File: src/rtl/tblink_rpc_cmd_busif.sv
// tblink_rpc_cmd_busif: executes toggle-handshake commands as single 32-bit
// register-bus reads/writes and returns a status/read-data response.
module tblink_rpc_cmd_busif #(
    parameter int CMD_IN_PARAMS_SZ = 8,
    parameter int CMD_IN_RSP_SZ    = 5,
    parameter int TIMEOUT_CYC      = 255
) (
    input  logic                          uclock,
    input  logic                          reset,
    input  logic [7:0]                    cmd_in,
    input  logic [7:0]                    cmd_in_sz,
    input  logic [CMD_IN_PARAMS_SZ*8-1:0] cmd_in_params,
    input  logic                          cmd_in_put_i,
    output logic                          cmd_in_get_i,
    output logic [CMD_IN_RSP_SZ*8-1:0]    cmd_in_rsp,
    output logic [7:0]                    cmd_in_rsp_sz,
    output logic                          bus_req,
    output logic                          bus_we,
    output logic [31:0]                   bus_addr,
    output logic [31:0]                   bus_wdata,
    input  logic                          bus_ack,
    input  logic                          bus_err,
    input  logic [31:0]                   bus_rdata,
    output logic [15:0]                   cmd_count
);
    localparam int W = CMD_IN_RSP_SZ * 8;

    typedef enum logic {IDLE, BUS} state_t;

    state_t        state_q;
    logic          get_q, req_q, we_q;
    logic [W-1:0]  rsp_q, rsp_d;
    logic [7:0]    rsp_sz_q, rsp_sz_d, status_d;
    logic [31:0]   addr_q, wdata_q, rdata_d;
    logic [15:0]   cnt_q, tmo_q;
    logic          pend, bus_cmd, ack, tmo_hit, rd_ok, done;
    logic          unused_ok;

    assign unused_ok = ^{cmd_in_sz, cmd_in_params};

    always_comb begin
        pend     = cmd_in_put_i != get_q;
        bus_cmd  = cmd_in == 8'h01 || cmd_in == 8'h02;
        ack      = state_q == BUS && bus_ack;
        // Ack takes priority over a timeout expiring on the same edge.
        tmo_hit  = state_q == BUS && TIMEOUT_CYC != 0 && tmo_q + 16'd1 == 16'(TIMEOUT_CYC);
        done     = (state_q == IDLE && pend && !bus_cmd) || ack || tmo_hit;
        rd_ok    = ack && !we_q && !bus_err;
        status_d = state_q == IDLE ? (cmd_in == 8'h03 ? 8'h00 : 8'h02)
                 : ack ? {7'b0, bus_err} : 8'h03;
        rdata_d  = rd_ok ? bus_rdata : 32'h0;
        rsp_sz_d = rd_ok ? 8'd5 : 8'd1;
        rsp_d    = '0;
        rsp_d[39:0] = {rdata_d, status_d};
    end

    always_ff @(posedge uclock or posedge reset) begin
        if (reset) begin
            state_q  <= IDLE;
            get_q    <= 1'b0;
            req_q    <= 1'b0;
            we_q     <= 1'b0;
            rsp_q    <= '0;
            rsp_sz_q <= 8'h0;
            addr_q   <= 32'h0;
            wdata_q  <= 32'h0;
            cnt_q    <= 16'h0;
            tmo_q    <= 16'h0;
        end else begin
            if (state_q == IDLE) begin
                if (pend && bus_cmd) begin
                    state_q <= BUS;
                    req_q   <= 1'b1;
                    we_q    <= cmd_in == 8'h01;
                    addr_q  <= cmd_in_params[31:0];
                    tmo_q   <= 16'h0;
                    if (cmd_in == 8'h01)
                        wdata_q <= cmd_in_params[63:32];
                end
            end else begin
                tmo_q <= tmo_q + 16'd1;
            end
            if (done) begin
                state_q  <= IDLE;
                get_q    <= ~get_q;
                req_q    <= 1'b0;
                rsp_q    <= rsp_d;
                rsp_sz_q <= rsp_sz_d;
                cnt_q    <= cnt_q + 16'd1;
            end
        end
    end

    assign cmd_in_get_i  = get_q;
    assign cmd_in_rsp    = rsp_q;
    assign cmd_in_rsp_sz = rsp_sz_q;
    assign bus_req       = req_q;
    assign bus_we        = we_q;
    assign bus_addr      = addr_q;
    assign bus_wdata     = wdata_q;
    assign cmd_count     = cnt_q;
endmodule

File: config.mk
export PLATFORM = ihp-sg13g2
export DESIGN_NAME = tblink_rpc_cmd_busif
export DESIGN_NICKNAME = d
export VERILOG_FILES = /design/src/rtl/tblink_rpc_cmd_busif.sv
export SDC_FILE = /design/constraint.sdc
export NUM_CORES = 1
export LEC_CHECK = 0
export BUFFER_PORTS_ARGS = -buffer_cell sg13g2_buf_2
export CORE_MARGIN = 22
export CORE_UTILIZATION = 45
export CTS_CLUSTER_DIAMETER = 80
export DETAILED_ROUTE_END_ITERATION = 7
export PLACE_DENSITY = 0.76
export SLEW_MARGIN = 20
export SYNTH_ARGS = -nofsm -noshare
export SYNTH_HDL_FRONTEND = slang
export SYNTH_SLANG_ARGS = --single-unit
export TNS_END_PERCENT = 50
File: constraint.sdc
create_clock -name uclock -period 3.2 [get_ports uclock]
set_input_delay 0.16 -clock uclock [delete_from_list [all_inputs] [get_ports uclock]]
set_output_delay 0.16 -clock uclock [all_outputs]
set_load 0.02 [all_outputs]
==> impl_metrics.ini <==
[status]
outcome = complete, but fails checks
violations = max-fanout violations

[floorplan]
initial_utilization = 0.4600
dieArea_sq_mm = 0.03924
die_w_microns = 198.1
die_h_microns = 198.1
nWellTaps = 0
ioPinCount = 248
rows = 40
core-area_sq_mm = 0.02322

[global_route]
grt_max_degree = 17
grt_usage = 0.09327
antenna_found_initial = 0
grt_pass1_wl_microns = 40920
grt_overflow = 0
grt_pass1_vias = 5399

[power]
p_leak_nw = 625.4
peakVddDrop_mv = 6.291
powerDensity_mw_per_mm2 = 362.4

[critical_path]
path_max_fanout = 8
required_ns = 3.44
crit_slowest_cell = nand3b_1
reg2regPathDepth = 6
arrival_ns = 1.90
start_kind = register
crit_chain = xor2_1 -> and2_1 -> nand3b_1 -> buf_1 -> buf_1 -> mux2_1
worstSetupPathType = register to register
max_stage_delay_ns = 0.32
cpMostUsedCell = buf_1
cp-end-kind = register

[yosys]
synth.distinct_cells = 35
synthCells = 508
ys_top_cells_by_area = dfrbpq_1, mux2_1, o21ai_1, nand2_1, inv_1
netlist.area_leader.share = 0.6237
synth_seq_cells = 136
syn-cell-area_sq_mm = 0.01068
synth.avg_cell_area_sq_um = 21.03
synth_warnings = 1
seq_area_frac_synth = 0.6237
yosys.area.top_type = dfrbpq_1

[placement]
place_inst = 751
dp_hpwl_microns = 19500
routabilityCongestion = 0.6124
dpl_worst_slack_ns = 1.377
port_buffers = 227

[timing]
hold_slack_ns = 0.07254
grt_setup_unrepaired = false
max_freq_mhz = 602.5
drv_fanout = 1
worst_pin_slew_ns = 0.5251
post-route-period-util = 0.5187
fin_skew_ns = 0.007021
slew_viol_final = 0
finalSetupViolCount = 0
timing.final.ws_setup_ns = 1.540
setup-tns-final_ns = 0
fin_crit_ns = 1.660
finalHoldViolCount = 0
max-slew-margin-rel = 0.7906

[finish]
final_layout_size_suffix_gt1_frac = 0.3160
final_cells = 905
diodes = 0
layout_common_cells = buf_2, dfrbpq_1, dlygate4sd3_1, mux2_1, o21ai_1
fin_nets = 1016
final_common_cell = buf_2
synthToLayoutAreaGrowth_pct = 48.20
post-route-util = 0.6817

[routing]
routed_wl_microns = 27570
drc = 0
ant_nets = 0
drt_iter0_drc = 244
via_per_inst = 5.541
dr_total_vias = 5015
wire_per_inst_microns = 30.47
drt-pass1-iter-count = 4

[clock_network]
root_buffer = buf_8
cts_max_level = 5
post-cts-setup-buffers = 0
clock-sinks = 136
clock_latency_ns = 0.36
clockBufferDepth = 3
numCtsBuffers = 49
cts_tree = done
clk_pin_slew_worst_paths_ns = 0.03

[worst_hold_path]
hp-class = primary input to register
worstHoldPathCells = 4

[job]
maxCapViolations = 0
-- per-stage QoR --
step           power (mW)  area, sq um
6_report            5.738        15830
5_1_grt             5.938        15830
4_1_cts             5.750        15830
3_5_place_dp        3.578        12700
3_3_place_gp        3.539        12700
2_1_floorplan       3.339        10760
-- per-layer routing --
metal | vias up | wire length, microns | track usage
Metal5 | - | 40 | 0
Metal4 | 6 | 779 | 0.004549
Metal3 | 110 | 11100 | 0.1369
Metal2 | 2322 | 15650 | 0.2447
Metal1 | 2577 | - | -
-- worst paths after layout --
kind	start	end	slack, ns
worst min-delay path	bus_err	cmd_in_rsp[0]$_DFFE_PP0P_	0.07
worst min register to register	cmd_count[15]$_DFFE_PP0P_	cmd_count[15]$_DFFE_PP0P_	0.28
worst max register to register	cmd_in_get_i$_DFFE_PP0P_	bus_wdata[13]$_DFFE_PP0P_	1.54
max in group asynchronous	reset	cmd_count[14]$_DFFE_PP0P_	2.26
min in group asynchronous	reset	bus_addr[26]$_DFFE_PP0P_	0.14
worst max-delay path	cmd_in_get_i$_DFFE_PP0P_	bus_wdata[13]$_DFFE_PP0P_	1.54
-- layout make-up --
type / count / area, sq um
fill: 970 / 7392
sequential: 136 / 6662
timing repair buffer: 370 / 3977
multi-input combinational: 285 / 3313
clock buffer: 49 / 1504
inverter: 45 / 244.9
tie: 12 / 87.09
clock inverter: 8 / 43.55
-- registers in the layout (all words and copies together) (netlist names) --
name,cells
bus_addr,32
bus_req,1
bus_wdata,32
bus_we,1
cmd_count,16
cmd_in_get_i,1
cmd_in_rsp,34
cmd_in_rsp_sz,2
state_q,1
tmo_q,16
-- timing repair --
action                    4_1_cts  5_1_grt
gates resized for setup         0        0
hold buffers                   97        0
hold endpoints to repair       97        0
-- logic make-up after synthesis --
family | Yosys count | synth area share
mux | 65 | 0.1106
other cells | 1 | 0.0006794
xor+xnor | 21 | 0.02853
buf+inv | 86 | 0.06556
flops | 136 | 0.6237
simple gates | 120 | 0.1014
compound gates | 79 | 0.06962
-- synthesized netlist by cell type --
library cell,instances
a22oi_1,5
buf_1,20
and4_2,3
and4_1,2
xnor2_1,10
or2_1,2
nor2b_1,3
nand4_1,3
xor2_1,11
tielo,1
nand3b_1,2
mux2_2,1
buf_8,6
nand3_1,14
inv_1,45
nor4_2,2
and2_1,9
nand2b_1,6
mux2_1,64
a21o_1,2
dfrbpq_1,136
a21oi_1,8
buf_2,9
nor2b_2,1
nand2_1,47
o21ai_1,62
and3_1,4
a21oi_2,1
a221oi_1,1
nor2_2,1
nor3_1,4
or4_2,1
nor2_1,13
buf_4,6
nor4_1,3
-- power by group --
| part | switching (mW) | total (mW) | internal [mW] |
|---|---|---|---|
| Sequential | 0.152 | 2.82 | 2.67 |
| Clock | 0.607 | 2.09 | 1.49 |
| Combinational | 0.444 | 0.821 | 0.377 |
| Total | 1.20 | 5.74 | 4.53 |
-- worst max-delay path: cells and delay by family (launching register included) --
kind,cells,cell delay (ns)
simple gates,2,0.48
flops,1,0.21
buf+inv,2,0.48
xor+xnor,1,0.18
mux,1,0.19
(Power assumes the default switching activity.)
